$ cat src/rtl/cb_reg_bus_master.sv
// cb_reg_bus_master: single-command initiator for the CB switch register bus.
// Accepts one read/write command, issues one bus transaction and returns one
// response. Read waits are bounded by RD_TIMEOUT cycles.
// Optional: define CB_REG_MASTER_WR_VERIFY_EN to read back every write and flag
// a mismatch in the response.
module cb_reg_bus_master #(
    parameter int REG_ADDR_BUS_WIDTH = 8,
    parameter int REG_DATA_BUS_WIDTH = 16,
    parameter int RD_TIMEOUT         = 16
) (
    input  logic                          i_clk,
    input  logic                          i_rst,
    input  logic                          i_cmd_valid,
    output logic                          o_cmd_ready,
    input  logic                          i_cmd_wr,
    input  logic [REG_ADDR_BUS_WIDTH-1:0] i_cmd_addr,
    input  logic [REG_DATA_BUS_WIDTH-1:0] i_cmd_wdata,
    output logic                          o_switch_reg_bus_we,
    output logic [REG_ADDR_BUS_WIDTH-1:0] o_switch_reg_bus_we_addr,
    output logic [REG_DATA_BUS_WIDTH-1:0] o_switch_reg_bus_we_din,
    output logic                          o_switch_reg_bus_we_din_v,
    output logic                          o_switch_reg_bus_rd,
    output logic [REG_ADDR_BUS_WIDTH-1:0] o_switch_reg_bus_rd_addr,
    input  logic [REG_DATA_BUS_WIDTH-1:0] i_switch_reg_bus_rd_dout,
    input  logic                          i_switch_reg_bus_rd_dout_v,
    output logic                          o_rsp_valid,
    input  logic                          i_rsp_ready,
    output logic                          o_rsp_wr,
    output logic [REG_DATA_BUS_WIDTH-1:0] o_rsp_rdata,
    output logic                          o_rsp_err,
    output logic                          o_busy,
    output logic [7:0]                    o_timeout_cnt
);

    typedef enum logic [2:0] {
        IDLE,
        WRITE,
        READ_REQ,
        READ_WAIT,
        RESP
    } state_t;

    // Wait-counter value of the last READ_WAIT cycle before giving up.
    localparam logic [7:0] WAIT_LAST = 8'(RD_TIMEOUT - 1);

    state_t                        state_q, state_d;
    logic                          wr_q, wr_d;
    logic [REG_ADDR_BUS_WIDTH-1:0] addr_q, addr_d;
    logic [REG_DATA_BUS_WIDTH-1:0] wdata_q, wdata_d;
    logic [7:0]                    waitCnt_q, waitCnt_d;
    logic [REG_DATA_BUS_WIDTH-1:0] rdata_q, rdata_d;
    logic                          err_q, err_d;
    logic [7:0]                    timeoutCnt_q, timeoutCnt_d;

    logic                          cmdReady_q, cmdReady_d;
    logic                          we_q, we_d;
    logic [REG_ADDR_BUS_WIDTH-1:0] weAddr_q, weAddr_d;
    logic [REG_DATA_BUS_WIDTH-1:0] weDin_q, weDin_d;
    logic                          rd_q, rd_d;
    logic [REG_ADDR_BUS_WIDTH-1:0] rdAddr_q, rdAddr_d;
    logic                          rspValid_q, rspValid_d;
    logic                          rspWr_q, rspWr_d;
    logic [REG_DATA_BUS_WIDTH-1:0] rspRdata_q, rspRdata_d;
    logic                          rspErr_q, rspErr_d;
    logic                          busy_q, busy_d;

    // Next-state logic, then registered outputs decoded from the state being entered.
    always_comb begin
        state_d      = state_q;
        wr_d         = wr_q;
        addr_d       = addr_q;
        wdata_d      = wdata_q;
        waitCnt_d    = waitCnt_q;
        rdata_d      = rdata_q;
        err_d        = err_q;
        timeoutCnt_d = timeoutCnt_q;

        cmdReady_d   = 1'b0;
        we_d         = 1'b0;
        weAddr_d     = '0;
        weDin_d      = '0;
        rd_d         = 1'b0;
        rdAddr_d     = '0;
        rspValid_d   = 1'b0;
        rspWr_d      = 1'b0;
        rspRdata_d   = '0;
        rspErr_d     = 1'b0;

        case (state_q)
            IDLE: begin
                if (i_cmd_valid && cmdReady_q) begin
                    wr_d    = i_cmd_wr;
                    addr_d  = i_cmd_addr;
                    wdata_d = i_cmd_wdata;
                    state_d = i_cmd_wr ? WRITE : READ_REQ;
                end
            end
            WRITE: begin
                rdata_d = '0;
                err_d   = 1'b0;
`ifdef CB_REG_MASTER_WR_VERIFY_EN
                state_d = READ_REQ;
`else
                state_d = RESP;
`endif
            end
            READ_REQ: begin
                waitCnt_d = '0;
                state_d   = READ_WAIT;
            end
            READ_WAIT: begin
                waitCnt_d = waitCnt_q + 8'd1;
                if (i_switch_reg_bus_rd_dout_v) begin
                    rdata_d = i_switch_reg_bus_rd_dout;
`ifdef CB_REG_MASTER_WR_VERIFY_EN
                    err_d   = wr_q && (i_switch_reg_bus_rd_dout != wdata_q);
`else
                    err_d   = 1'b0;
`endif
                    state_d = RESP;
                end else if (waitCnt_q == WAIT_LAST) begin
                    rdata_d = '0;
                    err_d   = 1'b1;
                    if (timeoutCnt_q != 8'hFF) begin
                        timeoutCnt_d = timeoutCnt_q + 8'd1;
                    end
                    state_d = RESP;
                end
            end
            RESP: begin
                if (i_rsp_ready) begin
                    state_d = IDLE;
                end
            end
            default: state_d = IDLE;
        endcase

        case (state_d)
            IDLE:     cmdReady_d = 1'b1;
            WRITE: begin
                we_d     = 1'b1;
                weAddr_d = addr_d;
                weDin_d  = wdata_d;
            end
            READ_REQ: begin
                rd_d     = 1'b1;
                rdAddr_d = addr_d;
            end
            RESP: begin
                rspValid_d = 1'b1;
                rspWr_d    = wr_d;
                rspRdata_d = rdata_d;
                rspErr_d   = err_d;
            end
            default: ;
        endcase

        busy_d = (state_d != IDLE);
    end

    // State, captured command and output registers; reset returns everything to idle zeros.
    always_ff @(posedge i_clk) begin
        if (i_rst) begin
            state_q      <= IDLE;
            wr_q         <= 1'b0;
            addr_q       <= '0;
            wdata_q      <= '0;
            waitCnt_q    <= '0;
            rdata_q      <= '0;
            err_q        <= 1'b0;
            timeoutCnt_q <= '0;
            cmdReady_q   <= 1'b0;
            we_q         <= 1'b0;
            weAddr_q     <= '0;
            weDin_q      <= '0;
            rd_q         <= 1'b0;
            rdAddr_q     <= '0;
            rspValid_q   <= 1'b0;
            rspWr_q      <= 1'b0;
            rspRdata_q   <= '0;
            rspErr_q     <= 1'b0;
            busy_q       <= 1'b0;
        end else begin
            state_q      <= state_d;
            wr_q         <= wr_d;
            addr_q       <= addr_d;
            wdata_q      <= wdata_d;
            waitCnt_q    <= waitCnt_d;
            rdata_q      <= rdata_d;
            err_q        <= err_d;
            timeoutCnt_q <= timeoutCnt_d;
            cmdReady_q   <= cmdReady_d;
            we_q         <= we_d;
            weAddr_q     <= weAddr_d;
            weDin_q      <= weDin_d;
            rd_q         <= rd_d;
            rdAddr_q     <= rdAddr_d;
            rspValid_q   <= rspValid_d;
            rspWr_q      <= rspWr_d;
            rspRdata_q   <= rspRdata_d;
            rspErr_q     <= rspErr_d;
            busy_q       <= busy_d;
        end
    end

    assign o_cmd_ready               = cmdReady_q;
    assign o_switch_reg_bus_we       = we_q;
    assign o_switch_reg_bus_we_addr  = weAddr_q;
    assign o_switch_reg_bus_we_din   = weDin_q;
    assign o_switch_reg_bus_we_din_v = we_q;
    assign o_switch_reg_bus_rd       = rd_q;
    assign o_switch_reg_bus_rd_addr  = rdAddr_q;
    assign o_rsp_valid               = rspValid_q;
    assign o_rsp_wr                  = rspWr_q;
    assign o_rsp_rdata               = rspRdata_q;
    assign o_rsp_err                 = rspErr_q;
    assign o_busy                    = busy_q;
    assign o_timeout_cnt             = timeoutCnt_q;

endmodule

$ cat config.mk
export PLATFORM = ihp-sg13g2
export DESIGN_NAME = cb_reg_bus_master
export DESIGN_NICKNAME = d
export VERILOG_FILES = /design/src/rtl/cb_reg_bus_master.sv
export SDC_FILE = /design/constraint.sdc
export NUM_CORES = 1
export LEC_CHECK = 0
export BUFFER_PORTS_ARGS = -buffer_cell sg13g2_buf_2
export CORE_MARGIN = 20
export CORE_UTILIZATION = 28
export CTS_CLUSTER_DIAMETER = 150
export CTS_CLUSTER_SIZE = 4
export DETAILED_ROUTE_END_ITERATION = 10
export GPL_TIMING_DRIVEN = 0
export PLACE_DENSITY_LB_ADDON = 0.05
export SETUP_SLACK_MARGIN = 0.1
export SYNTH_ARGS = -nofsm -noshare
export SYNTH_HDL_FRONTEND = slang
export SYNTH_SLANG_ARGS = --single-unit
$ cat constraint.sdc
create_clock -name i_clk -period 3.1 [get_ports i_clk]
set_clock_uncertainty 0.1 [all_clocks]
set_input_delay 0.93 -clock i_clk [delete_from_list [all_inputs] [get_ports i_clk]]
set_output_delay 0.93 -clock i_clk [all_outputs]
set_load 0.01 [all_outputs]
$ cat ihp-sg13g2_excerpts/config.mk
# Excerpt of ihp-sg13g2/config.mk
# A value set with ?= is a default, which the design's own settings replace.
export DONT_USE_CELLS += \
sg13g2_lgcp_1 \
sg13g2_sighold \
sg13g2_slgcp_1 \
sg13g2_dfrbp_2
export MIN_ROUTING_LAYER    ?= Metal2
export MAX_ROUTING_LAYER    ?= Metal5
$ cat ihp-sg13g2_excerpts/tech.lef
# Excerpt of ihp-sg13g2/lef/sg13g2_tech.lef
LAYER Metal2
  TYPE ROUTING ;
  DIRECTION VERTICAL ;
  PITCH 0.48 ;
  WIDTH 0.20 ;
END Metal2
LAYER Metal3
  TYPE ROUTING ;
  DIRECTION HORIZONTAL ;
  PITCH 0.42 ;
  WIDTH 0.20 ;
END Metal3
LAYER Metal4
  TYPE ROUTING ;
  DIRECTION VERTICAL ;
  PITCH 0.48 ;
  WIDTH 0.20 ;
END Metal4
LAYER Metal5
  TYPE ROUTING ;
  DIRECTION HORIZONTAL ;
  PITCH 0.42 ;
  WIDTH 0.20 ;
END Metal5
# Excerpt of ihp-sg13g2/lef/sg13g2_stdcell.lef
SITE CoreSite
  CLASS CORE ;
  SIZE 0.48 BY 3.78 ;
END CoreSite
$ cat ihp-sg13g2_excerpts/setRC.tcl
# Excerpt of ihp-sg13g2/setRC.tcl
# Resistance in kohm and capacitance in pF, per um of wire. Final timing uses extracted values instead.
set_layer_rc -layer Metal2 -resistance 2.53519E-03 -capacitance 1.69121E-04
set_layer_rc -layer Metal3 -resistance 1.54329E-03 -capacitance 1.82832E-04
set_layer_rc -layer Metal4 -resistance 6.31424E-04 -capacitance 1.66454E-04
set_layer_rc -layer Metal5 -resistance 6.84051E-04 -capacitance 8.57431E-05
set_wire_rc -signal -resistance 2.07259E-03 -capacitance 1.73072E-04
set_wire_rc -clock -resistance 2.48603E-03 -capacitance 1.44812E-04
$ cat ihp-sg13g2_excerpts/cells.lib
/* Excerpt of the cell library that the flow read, with its values unchanged. Cells: for some kinds
   of gate, the type with the most instances after synthesis (run 1). Some cells of the worst setup
   path after synthesis (run 1) are included. Delay tables are given for some arcs of that path. Of
   an arc's conditions, only those that set its delay on the path are kept. Everything else is left
   out. */
/* ihp-sg13g2/lib/sg13g2_stdcell_typ_1p20V_25C.lib */
library (sg13g2_stdcell_typ_1p20V_25C) {
  delay_model : table_lookup;
  capacitive_load_unit (1,pf);
  leakage_power_unit : "1pW";
  time_unit : "1ns";
  voltage_unit : "1V";
  nom_temperature : 25;
  nom_voltage : 1.2;
  operating_conditions (sg13g2_stdcell_typ_1p20V_25C) {
    process : 1;
    temperature : 25;
    voltage : 1.2;
  }
  lu_table_template (TIMING_DELAY_7x7ds1) {
    variable_1 : input_net_transition;
    variable_2 : total_output_net_capacitance;
  }
  cell (sg13g2_a21oi_1) {
    area : 9.072;
    cell_leakage_power : 114.477;
    pin (Y) {
      direction : "output";
      function : "!((A1*A2)+B1)";
    }
    pin (A1) {
      direction : "input";
      capacitance : 0.00301392;
    }
    pin (A2) {
      direction : "input";
      capacitance : 0.00304949;
    }
    pin (B1) {
      direction : "input";
      capacitance : 0.00287829;
    }
  }
  cell (sg13g2_dfrbpq_1) {
    area : 48.9888;
    cell_leakage_power : 510.516;
    pin (Q) {
      direction : "output";
      function : "IQ";
    }
    pin (CLK) {
      direction : "input";
      capacitance : 0.00276968;
    }
    pin (D) {
      direction : "input";
      capacitance : 0.00141962;
    }
    pin (RESET_B) {
      direction : "input";
      capacitance : 0.00508666;
    }
    ff (IQ,IQN) {
      clear : "RESET_B'";
      clocked_on : "CLK";
      next_state : "D";
    }
  }
  cell (sg13g2_mux2_1) {
    area : 18.144;
    pin (X) {
      direction : "output";
      function : "(!S*A0)+(S*A1)";
      timing () {
        related_pin : "S";
        timing_sense : negative_unate;
        timing_type : combinational;
        when : "(A0 * !A1)";
        cell_fall (TIMING_DELAY_7x7ds1) {
          index_1 ("0.0186, 0.0966, 0.174, 0.3294, 0.6408, 1.263, 2.5074");
          index_2 ("0.001, 0.0234, 0.039, 0.0648, 0.108, 0.18, 0.3");
          values ( \
            "0.138607, 0.204684, 0.240811, 0.299048, 0.395457, 0.555442, 0.821987", \
            "0.171992, 0.237997, 0.274246, 0.332492, 0.428918, 0.58914, 0.855724", \
            "0.193266, 0.259153, 0.295551, 0.353757, 0.450214, 0.610351, 0.876965", \
            "0.223782, 0.289763, 0.326061, 0.384371, 0.480781, 0.640974, 0.90745", \
            "0.268417, 0.334422, 0.370815, 0.429111, 0.525507, 0.685743, 0.952196", \
            "0.330238, 0.396961, 0.433315, 0.491585, 0.588106, 0.748273, 1.01484", \
            "0.412935, 0.481315, 0.517845, 0.576458, 0.672935, 0.833431, 1.0999" \
          );
        }
      }
    }
    pin (A0) {
      direction : "input";
      capacitance : 0.00278055;
    }
    pin (A1) {
      direction : "input";
      capacitance : 0.00288461;
    }
    pin (S) {
      direction : "input";
      capacitance : 0.00505031;
    }
  }
  cell (sg13g2_nand2b_1) {
    area : 9.072;
    pin (Y) {
      direction : "output";
      function : "!(!A_N*B)";
      timing () {
        related_pin : "A_N";
        timing_sense : positive_unate;
        timing_type : combinational;
        cell_fall (TIMING_DELAY_7x7ds1) {
          index_1 ("0.0186, 0.0966, 0.174, 0.3294, 0.6408, 1.263, 2.5074");
          index_2 ("0.001, 0.0234, 0.039, 0.0648, 0.108, 0.18, 0.3");
          values ( \
            "0.0626503, 0.158686, 0.222765, 0.32854, 0.505194, 0.799829, 1.29049", \
            "0.0948581, 0.191487, 0.25572, 0.361616, 0.538731, 0.83314, 1.32399", \
            "0.11484, 0.211766, 0.276001, 0.381948, 0.558875, 0.853438, 1.34449", \
            "0.142651, 0.240671, 0.305152, 0.411212, 0.588038, 0.882696, 1.37386", \
            "0.179495, 0.280579, 0.34457, 0.450354, 0.627321, 0.922105, 1.41301", \
            "0.224471, 0.333789, 0.397423, 0.502937, 0.67897, 0.973889, 1.46451", \
            "0.27708, 0.403655, 0.467955, 0.573956, 0.750569, 1.04411, 1.53455" \
          );
        }
      }
    }
    pin (A_N) {
      direction : "input";
      capacitance : 0.00224218;
    }
    pin (B) {
      direction : "input";
      capacitance : 0.00302537;
    }
  }
  cell (sg13g2_nor2_1) {
    area : 7.2576;
    cell_leakage_power : 82.9235;
    pin (Y) {
      direction : "output";
      function : "!(A+B)";
    }
    pin (A) {
      direction : "input";
      capacitance : 0.00304068;
    }
    pin (B) {
      direction : "input";
      capacitance : 0.00291906;
    }
  }
  cell (sg13g2_or4_2) {
    area : 16.3296;
    pin (X) {
      direction : "output";
      function : "(A+B+C+D)";
      timing () {
        related_pin : "C";
        timing_sense : positive_unate;
        timing_type : combinational;
        cell_fall (TIMING_DELAY_7x7ds1) {
          index_1 ("0.0186, 0.0966, 0.174, 0.3294, 0.6408, 1.263, 2.5074");
          index_2 ("0.001, 0.0468, 0.078, 0.1296, 0.216, 0.36, 0.6");
          values ( \
            "0.211683, 0.317055, 0.362439, 0.427945, 0.529267, 0.690957, 0.958094", \
            "0.237544, 0.34299, 0.38849, 0.453937, 0.555329, 0.717549, 0.984535", \
            "0.261005, 0.366737, 0.412051, 0.478225, 0.579426, 0.741458, 1.00834", \
            "0.301231, 0.40928, 0.455174, 0.521538, 0.623385, 0.785825, 1.05291", \
            "0.364606, 0.477684, 0.524316, 0.591568, 0.69439, 0.857331, 1.12471", \
            "0.453635, 0.577724, 0.626715, 0.694955, 0.797825, 0.961236, 1.2299", \
            "0.578839, 0.722045, 0.775719, 0.848553, 0.954379, 1.1182, 1.3852" \
          );
        }
      }
    }
    pin (A) {
      direction : "input";
      capacitance : 0.00256792;
    }
    pin (B) {
      direction : "input";
      capacitance : 0.00249513;
    }
    pin (C) {
      direction : "input";
      capacitance : 0.0024635;
    }
    pin (D) {
      direction : "input";
      capacitance : 0.00237806;
    }
  }
}
== The excerpt's cells in the synthesized netlist (run 1) ==
Instances and area
  dfrbpq_1: number 91, area 4458.0 sq um
  a21oi_1: number 57, area 517.1 sq um
  nor2_1: number 41, area 297.6 sq um
  mux2_1: number 5, area 90.7 sq um
  nand2b_1: number 4, area 36.3 sq um
  or4_2: number 1, area 16.3 sq um
  types not in the excerpt (25): number 152, area 1335.4 sq um
  total: number 351, area 6751.3 sq um

== Slew, load and delay along the worst setup path after synthesis (run 1) ==
OpenSTA, ideal clock, no wires.
Start of the path
  path kind: input to register
  arrival at the input port: 0.9300 ns
Arcs
  nand2b_1: pins A_N to Y, edge in and out fall to fall, input slew 0.0000 ns, fanout 3, load capacitance 0.0109 pF, cell delay 0.0972 ns
  or4_2: pins C to X, edge in and out fall to fall, input slew 0.0791 ns, fanout 5, load capacitance 0.0176 pF, cell delay 0.2699 ns
  nor4_2: pins B to Y, edge in and out fall to rise, input slew 0.0776 ns, fanout 1, load capacitance 0.0051 pF, cell delay 0.1503 ns
  mux2_1: pins S to X, edge in and out rise to fall, input slew 0.1092 ns, fanout 1, load capacitance 0.0014 pF, cell delay 0.1767 ns
At the end point
  data arrival time: 1.6241 ns
  required time: 2.8782 ns
  path slack: 1.2541 ns

==> results of run 1 <==
[report_power, final]
group / switching, uW / internal, uW
combinational: 139 / 79.1
sequential: 16.5 / 1660
clock: 364 / 777
[per-stage QoR]
step                      hold WS (ps)  area, um2  utilization, %  worst slack (ps)
after floorplan                    187       7400               -              1250
after global placement             203       8380            35.8               882
after detailed placement           206       8480            36.2               749
after CTS                          215       9260            39.5              1060
after global routing               223       9260            39.5               940
final                              211       9260            39.5              1040
[routing by layer]
layer / wire [um] / part of all wire (%) / vias up / track usage, %
Metal1: - / - / 1620 / -
Metal2: 7500 / 52 / 1221 / 12.5
Metal3: 6800 / 47 / 24 / 8.86
Metal4: 122 / 0.85 / 0 / 0
Metal5: 0 / 0 / - / 0
[state kept, by name, summed over array words and instances (netlist names), 3 cells and up]
signal	flops
o_rsp_rdata	16
waitCnt_q	8
o_switch_reg_bus_rd_addr	8
o_switch_reg_bus_we_din	16
state_q	3
o_switch_reg_bus_we_addr	8
o_timeout_cnt	8
rdata_q	16
[worst paths after layout]
path	from	to	slack, ps	cells after the start
max	i_switch_reg_bus_rd_dout_v	o_rsp_rdata[5]	1040	7
min	rdata_q[10]	rdata_q[10]	210	2
max reg2reg	state_q[2]	rdata_q[12]	1390	9
min reg2reg	rdata_q[10]	rdata_q[10]	210	2
[kinds of logic (layout without fill, tap and decap cells)]
kind of cell,after synthesis,count (layout),synth area share (%)
compound gates,82,82,11.1
mux,5,5,1.34
xor+xnor,5,5,1.07
flops,91,91,66.0
simple gates,114,114,15.3
buf+inv,53,196,5.05
other cells,1,91,0.107
[placed cells by master, fill, tap and decap left out, types with 4 or more instances in the layout]
master / count
tiehi: 91
dfrbpq_1: 91
buf_2: 113
a21oi_1: 57
nand4_1: 4
buf_1: 32
and4_1: 6
nor3_1: 8
nand3_1: 7
inv_1: 34
mux2_1: 5
buf_16: 16
nor2b_1: 5
nor2_1: 41
nand2_1: 23
o21ai_1: 23
nand2b_1: 4
[cell type report]
| cell class | count | area, um2 | area share (%) |
|---|---|---|---|
| flip-flops and latches | 91 | 4460 | 48.2 |
| multi-input cells | 206 | 1950 | 21.0 |
| repair buffers | 121 | 1070 | 11.6 |
| clock buffers | 17 | 749 | 8.10 |
| tie cells | 91 | 660 | 7.14 |
| plain buffers | 24 | 183 | 1.98 |
| inverters | 29 | 158 | 1.71 |
| clock inverters | 5 | 27.2 | 0.294 |
[worst register-to-register path, stage delays in order, from the launching register on]
cell	delay, ps
dfrbpq_1	250
nor2b_1	80
buf_2	100
buf_1	160
and3_1	160
buf_1	170
buf_2	140
buf_1	200
nand2_1	120
a21oi_1	90
==> impl_summary.log, run 1 <==
INFO  metric outcome = complete, but fails checks
INFO  metric violations = max-fanout violations
INFO  metric detail_route.first_pass.iterations = 4
INFO  metric synthMostInstantiatedCell = dfrbpq_1
INFO  metric num_rows = 40
INFO  metric synth.distinct_cells = 31
INFO  metric finalNetCount = ~630
INFO  metric drt-vias-per-instance = about 4.9
INFO  metric synth.ff_latch_count = 91
INFO  metric yosys.area.top_type = dfrbpq_1
INFO  metric global_route.usage.total = between 5 and 6%
INFO  metric max_slew.worst_pin.slew = 387 ps
INFO  metric slowest_stage = a21oi_1
INFO  metric vias = 2865
INFO  metric core = 0.0234 mm2
INFO  metric cell_pwr_density = approximately 330 mW/mm2
INFO  metric number_of_buffers_and_inverters_on_the_critical_path = 3
INFO  metric n_antenna_cell = 0
INFO  metric synth_area = 0.00675 mm2
INFO  metric routed_wire_length_per_instance = 24.7 um
INFO  metric numCtsBuffers = 17
INFO  metric cts_setup_buffers = 0
INFO  metric grt_first_pass_wirelength = 21.7 mm
INFO  metric ys_warn_count = 1
INFO  metric port-buffer-count = between 100 and 150
INFO  metric clkTransAtPathRegs = 30 ps
INFO  metric post_route_cells_drive_above_1_share = 23.1%
INFO  metric floorplan_die_area = 0.0381 mm2
INFO  metric cts.hold.buffers_added = 0
INFO  metric crit_path_start_kind = input pin
INFO  metric cp_max_fo = 8
INFO  metric antenna_found_initial = 0
INFO  metric critPathTopFamily = compound AO/OA/AOI/OAI gates
INFO  metric max-clock-path-buffers = 2
INFO  metric die_boundary_width = roughly 200 um
INFO  metric syn-mean-instance-area = a little under 20 um2
INFO  metric worstSkewPairLatency = 300 ps
INFO  metric fillerInstances = 1491
INFO  metric htree_levels = 4
INFO  metric synth_seq_area_share = 66.0%
INFO  metric grt_start_max_net_pins = 17
INFO  metric hpwl = 11.0 mm
INFO  metric report.final.setup_viol = 0
INFO  metric routed_wl = 14.4 mm
INFO  metric ys_top_cells_by_count = 91 x dfrbpq_1, 57 x a21oi_1, 41 x nor2_1
INFO  metric hp-class = flop to flop
INFO  metric grt_setup_unrepaired = false
INFO  metric worst-setup-path-type = input pin to flop
INFO  metric number_of_violations_of_the_max_capacitance_limit = 0
INFO  metric max_slew_margin = about 85%
INFO  metric dr.first_iter.drc_count = 93
INFO  metric max_clock_freq = 487 MHz
INFO  metric slowest_delay = 340 ps
INFO  metric crit_path_end_kind = flop
INFO  metric chip_height = 195 um
INFO  metric timing_hold_violations_final = 0
INFO  metric numPlacedInstances = between 500 and 600
INFO  metric fin_cells = around 600
INFO  metric critPathArrivalTime = about 2100 ps
INFO  metric start_util = about 29%
INFO  metric grt_pass1_vias = 3098
INFO  metric syn-instance-count = approximately 350
INFO  metric clock-root-buffer = buf_8
INFO  metric cts_tree = done
INFO  metric antenna_violating_nets_post_route = 0
INFO  metric dominantRegCellSynth = dfrbpq_1
INFO  metric detail_route.drc_violations = 0
INFO  metric power_leakage = between 0.9 and 1 uW
INFO  metric boundaryPins = 110
INFO  metric post-route-min-period = about 2000 ps
INFO  metric critical_path.cell_chain = buf_2 -> nand2b_1 -> a21oi_1 -> buf_2 -> buf_1 -> o21ai_1 -> a21oi_1
INFO  metric finalWeightedCongestion = 0.582
INFO  metric post-layout-total-power = 3030 uW
INFO  metric setup_total_negative_slack = 0 ps
INFO  metric synthDominantCellAreaShare = 66.0%
INFO  metric taps = 0
INFO  metric area_delta_synth_final = 37.1%
INFO  metric postCtsResizedCells = 0
INFO  metric globalRouteOverflowTotal = 0
INFO  metric required = ~3200 ps
INFO  metric clock-sinks = 91
INFO  metric max-vdd-ir-drop = 2.52 mV
INFO  metric slew_violations = 0
INFO  metric min_period_over_period = 66.3%
INFO  metric pins_over_their_fanout_limit = 1
INFO  metric synth_top_cells_by_area = dfrbpq_1 66%, a21oi_1 7.7%, nor2_1 4.4%
Note: power is estimated with default switching activity, not from simulation.
==> inputs of run 2 (changes only) <==
--- a/config.mk
+++ b/config.mk
@@ -5,6 +5,7 @@
 export SDC_FILE = /design/constraint.sdc
 export NUM_CORES = 1
 export LEC_CHECK = 0
+export ABC_AREA = 1
 export BUFFER_PORTS_ARGS = -buffer_cell sg13g2_buf_2
 export CORE_MARGIN = 20
 export CORE_UTILIZATION = 28
==> constraint.sdc (replaced) <==
create_clock -name i_clk -period 1.7 [get_ports i_clk]
set_clock_uncertainty 0.1 [all_clocks]
set_input_delay 0.51 -clock i_clk [delete_from_list [all_inputs] [get_ports i_clk]]
set_output_delay 0.51 -clock i_clk [all_outputs]
set_load 0.01 [all_outputs]
==> run 2 against run 1 <==
Effect of this change: the flow still finishes with violations (max-fanout violations); area after synthesis fell by 1.4%; critical path depth rose by 3; die area fell by 1.1%; largest cell class unchanged; largest power group unchanged.
==> impl_summary.log, run 2 <==
INFO  metric outcome = complete, but fails checks (unchanged)
INFO  metric violations = max-fanout violations (unchanged)
INFO  metric worst-setup-path-type = input pin to flop (unchanged)
INFO  metric report.final.setup_viol = 0 (unchanged)
INFO  metric htree_levels = 4 (unchanged)
INFO  metric crit_path_start_kind = input pin (unchanged)
INFO  metric drt-vias-per-instance = 4.52 (was 4.91)
INFO  metric antenna_violating_nets_post_route = 0 (unchanged)
INFO  metric slowest_delay = 170 ps (was 340 ps)
INFO  metric reg2regPathDepth = 11 (was 9)
INFO  metric mostFrequentLayoutCells = 119 x buf_2, 91 x dfrbpq_1, 91 x tiehi (was 113 x buf_2, 91 x dfrbpq_1, 91 x tiehi)
INFO  metric cell_pwr_density = 572 mW/mm2 (was 328 mW/mm2)
INFO  metric cts.hold.buffers_added = 0 (unchanged)
INFO  metric max-vdd-ir-drop = 4.67 mV (was 2.52 mV)
INFO  metric grt_start_max_net_pins = 17 (unchanged)
INFO  metric number_of_buffers_and_inverters_on_the_critical_path = 4 (was 3)
INFO  metric setup_total_negative_slack = 0 ps (unchanged)
INFO  metric crit_path_end_kind = flop (unchanged)
INFO  metric dr_wl_metal4 = 1 um (was 122 um)
INFO  metric detail_route.drc_violations = 0 (unchanged)
INFO  metric finalNetCount = 641 (was 627)
INFO  metric die_boundary_width = 194 um (was 195 um)
INFO  metric dr.first_iter.drc_count = 66 (was 93)
INFO  metric fillerInstances = 1486 (was 1491)
INFO  metric clock-root-buffer = buf_8 (unchanged)
INFO  metric core = 0.0232 mm2 (was 0.0234 mm2)
INFO  metric dominantRegCellSynth = dfrbpq_1 (unchanged)
INFO  metric ys_warn_count = 1 (unchanged)
INFO  metric synth_top_cells_by_area = dfrbpq_1 67%, a21oi_1 7.9%, nor2_1 6.1% (was dfrbpq_1 66%, a21oi_1 7.7%, nor2_1 4.4%)
INFO  metric port-buffer-count = 108 (unchanged)
INFO  metric numCtsBuffers = 17 (unchanged)
INFO  metric ys_top_cells_by_count = 91 x dfrbpq_1, 58 x a21oi_1, 56 x nor2_1 (was 91 x dfrbpq_1, 57 x a21oi_1, 41 x nor2_1)
INFO  metric worstSkewPairLatency = 290 ps (was 300 ps)
INFO  metric routed_wire_length_per_instance = 22.5 um (was 24.7 um)
INFO  metric hold_path.startpoint = waitCnt_q[3] (was rdata_q[10])
INFO  metric number_of_violations_of_the_max_capacitance_limit = 0 (unchanged)
INFO  metric chip_height = 194 um (was 195 um)
INFO  metric max_slew_margin = 83.6% (was 84.6%)
INFO  metric critPathArrivalTime = 1530 ps (was 2120 ps)
INFO  metric detail_route.first_pass.iterations = 4 (unchanged)
INFO  metric synthMostInstantiatedCell = dfrbpq_1 (unchanged)
INFO  metric antenna_found_initial = 0 (unchanged)
INFO  metric cts_tree = done (unchanged)
INFO  metric detail_route.wirelength.metal2 = 7.63 mm (was 7.50 mm)
INFO  metric boundaryPins = 110 (unchanged)
INFO  metric critPathTopFamily = buffers and inverters (was compound AO/OA/AOI/OAI gates)
INFO  metric clock-sinks = 91 (unchanged)
INFO  metric grt_first_pass_wirelength = 19.9 mm (was 21.7 mm)
INFO  metric post-route-min-period = 1450 ps
INFO  metric min_delay_path_depth = 2 (unchanged)
INFO  metric max-clock-path-buffers = 2 (unchanged)
INFO  metric clkTransAtPathRegs = 30 ps (about the same)
INFO  metric globalRouteOverflowTotal = 0 (unchanged)
INFO  metric setup_ws = 246 ps (was 1040 ps)
INFO  metric area_delta_synth_final = 37.9% (was 37.1%)
INFO  metric syn-instance-count = 363 (was 351)
INFO  metric hpwl = 10.7 mm (was 11.0 mm)
INFO  metric n_antenna_cell = 0 (unchanged)
INFO  metric dp_worst_setup_slack = -390 ps (was 749 ps)
INFO  metric reg2reg_setup_slack = 250 ps (was 1390 ps)
INFO  metric routed_wl = 13.4 mm (was 14.4 mm)
INFO  metric synth_area = 0.00666 mm2 (was 0.00675 mm2)
INFO  metric synth.ff_latch_count = 91 (unchanged)
INFO  metric global_route.usage.total = 4.90% (was 5.25%)
INFO  metric slew_violations = 0 (unchanged)
INFO  metric regToRegStartpoint = waitCnt_q[0] (was state_q[2])
INFO  metric grt_pass1_vias = 2992 (was 3098)
INFO  metric yosys.area.top_type = dfrbpq_1 (unchanged)
INFO  metric power_leakage = 0.919 uW (was 0.931 uW)
INFO  metric critical_path.cell_chain = buf_2 -> nand2b_1 -> nand2b_1 -> nor2b_2 -> nand2_2 -> nand2_2 -> buf_2 -> buf_4 -> buf_1 -> nor2_1 (was buf_2 -> nand2b_1 -> a21oi_1 -> buf_2 -> buf_1 -> o21ai_1 -> a21oi_1)
INFO  metric start_util = 28.7% (was 28.8%)
INFO  metric synthDominantCellAreaShare = 66.9% (was 66.0%)
INFO  metric max_clock_freq = between 600 and 700 MHz
INFO  metric synth.distinct_cells = 28 (was 31)
INFO  metric num_rows = 40 (unchanged)
INFO  metric post_route_cells_drive_above_1_share = 25.3% (was 23.1%)
INFO  metric pins_over_their_fanout_limit = 1 (unchanged)
INFO  metric grt_setup_unrepaired = false (unchanged)
INFO  metric worst_hold_path.endpoint = waitCnt_q[3] (was rdata_q[10])
INFO  metric hp-class = flop to flop (unchanged)
INFO  metric reg2reg_to = o_rsp_rdata[13] (was rdata_q[12])
INFO  metric floorplan_die_area = 0.0377 mm2 (was 0.0381 mm2)
INFO  metric synth_seq_area_share = 66.9% (was 66.0%)
INFO  metric min_period_over_period = a little under nine tenths
INFO  metric required = 1770 ps (was 3170 ps)
INFO  metric metal3WireLength = 5.80 mm (was 6.80 mm)
INFO  metric max_slew.worst_pin.slew = 412 ps (was 387 ps)
INFO  metric vias = 2702 (was 2865)
INFO  metric taps = 0 (unchanged)
INFO  metric syn-mean-instance-area = 18.3 um2 (was 19.2 um2)
INFO  metric layout_commonest_cell = buf_2 (unchanged)
INFO  metric timing_hold_violations_final = 0 (unchanged)
INFO  metric finalWeightedCongestion = 0.511 (was 0.582)
INFO  metric cp_max_fo = 8 (unchanged)
INFO  metric slowest_stage = buf_1 (was a21oi_1)
## run 2: changes by cell type after synthesis, moves of 7 or more
cell     previous run  this run
nand2_1            23        36
buf_1              19         6
o21ai_1            23         1
nor2b_1             5        20
inv_1              29        42
nor2_1             41        56
nand2_2             0         7
## run 2: per-layer routing
layer	GRT usage (%)	part of all wire, %
Metal2	12.3	57
Metal3	7.75	43
Metal4	0	0.0074
Metal5	0	0
## run 2: how the worst max path moves through the flow
stage	end	start	slack (ps)	cells after the start
CTS	o_rsp_rdata[14]	state_q[2]	130	10
global route	o_rsp_rdata[13]	state_q[2]	100	10
floorplan	o_rsp_rdata[10]	i_switch_reg_bus_rd_dout_v	350	7
global placement	o_rsp_rdata[14]	i_switch_reg_bus_rd_dout_v	-20	8
detailed placement	o_rsp_rdata[14]	i_switch_reg_bus_rd_dout_v	-390	10
finish	o_rsp_rdata[13]	i_switch_reg_bus_rd_dout_v	250	10
## run 2: layout make-up
class | count | area, um2 | area share (%)
Clock inverter | 5 | 27.2 | 0.296
Tie cell | 91 | 660 | 7.19
Timing Repair Buffer | 123 | 1090 | 11.9
Multi-Input combinational cell | 211 | 1810 | 19.8
Sequential cell | 91 | 4460 | 48.5
Clock buffer | 17 | 749 | 8.16
Buffer | 16 | 140 | 1.52
Inverter | 44 | 243 | 2.65
## run 2: power by group
part           internal [uW]  switching [uW]
Clock                   1420             653
Combinational           87.2             129
Sequential              2960            9.79
## run 2: worst reg2reg max path, delay by kind of cell (launching register included)
kind	cells	stage delay, ps
buffers and inverters	3	410
AND/OR/NAND/NOR	8	610
flip-flops	1	210
## run 2: metrics by stage
stage	std cells	area, um2	util [%]	hold WS, ps	power (uW)
2_1_floorplan	453	7310	-	165	3100
3_3_place_gp	561	8290	35.7	182	3200
4_1_cts	596	9160	39.5	191	5310
6_report	598	9180	39.5	188	5250
5_1_grt	598	9180	39.5	208	5420
3_5_place_dp	573	8380	36.1	183	3210
## run 2: cells by family after synthesis
| kind of cell | synth area share (%) |
|---|---|
| flops | 66.9 |
| buf+inv | 5.75 |
| simple gates | 17.9 |
| xor+xnor | 0.654 |
| other cells | 0.109 |
| compound gates | 8.61 |
## run 2: timing repair
| item | 4_1_cts | 5_1_grt |
|---|---|---|
| setup endpoints to repair | 8 | 22 |
| pin swaps | 0 | 1 |
| setup buffers | 1 | 2 |
| endpoints found under the hold margin | 0 | 0 |
| resized for setup | 0 | 3 |
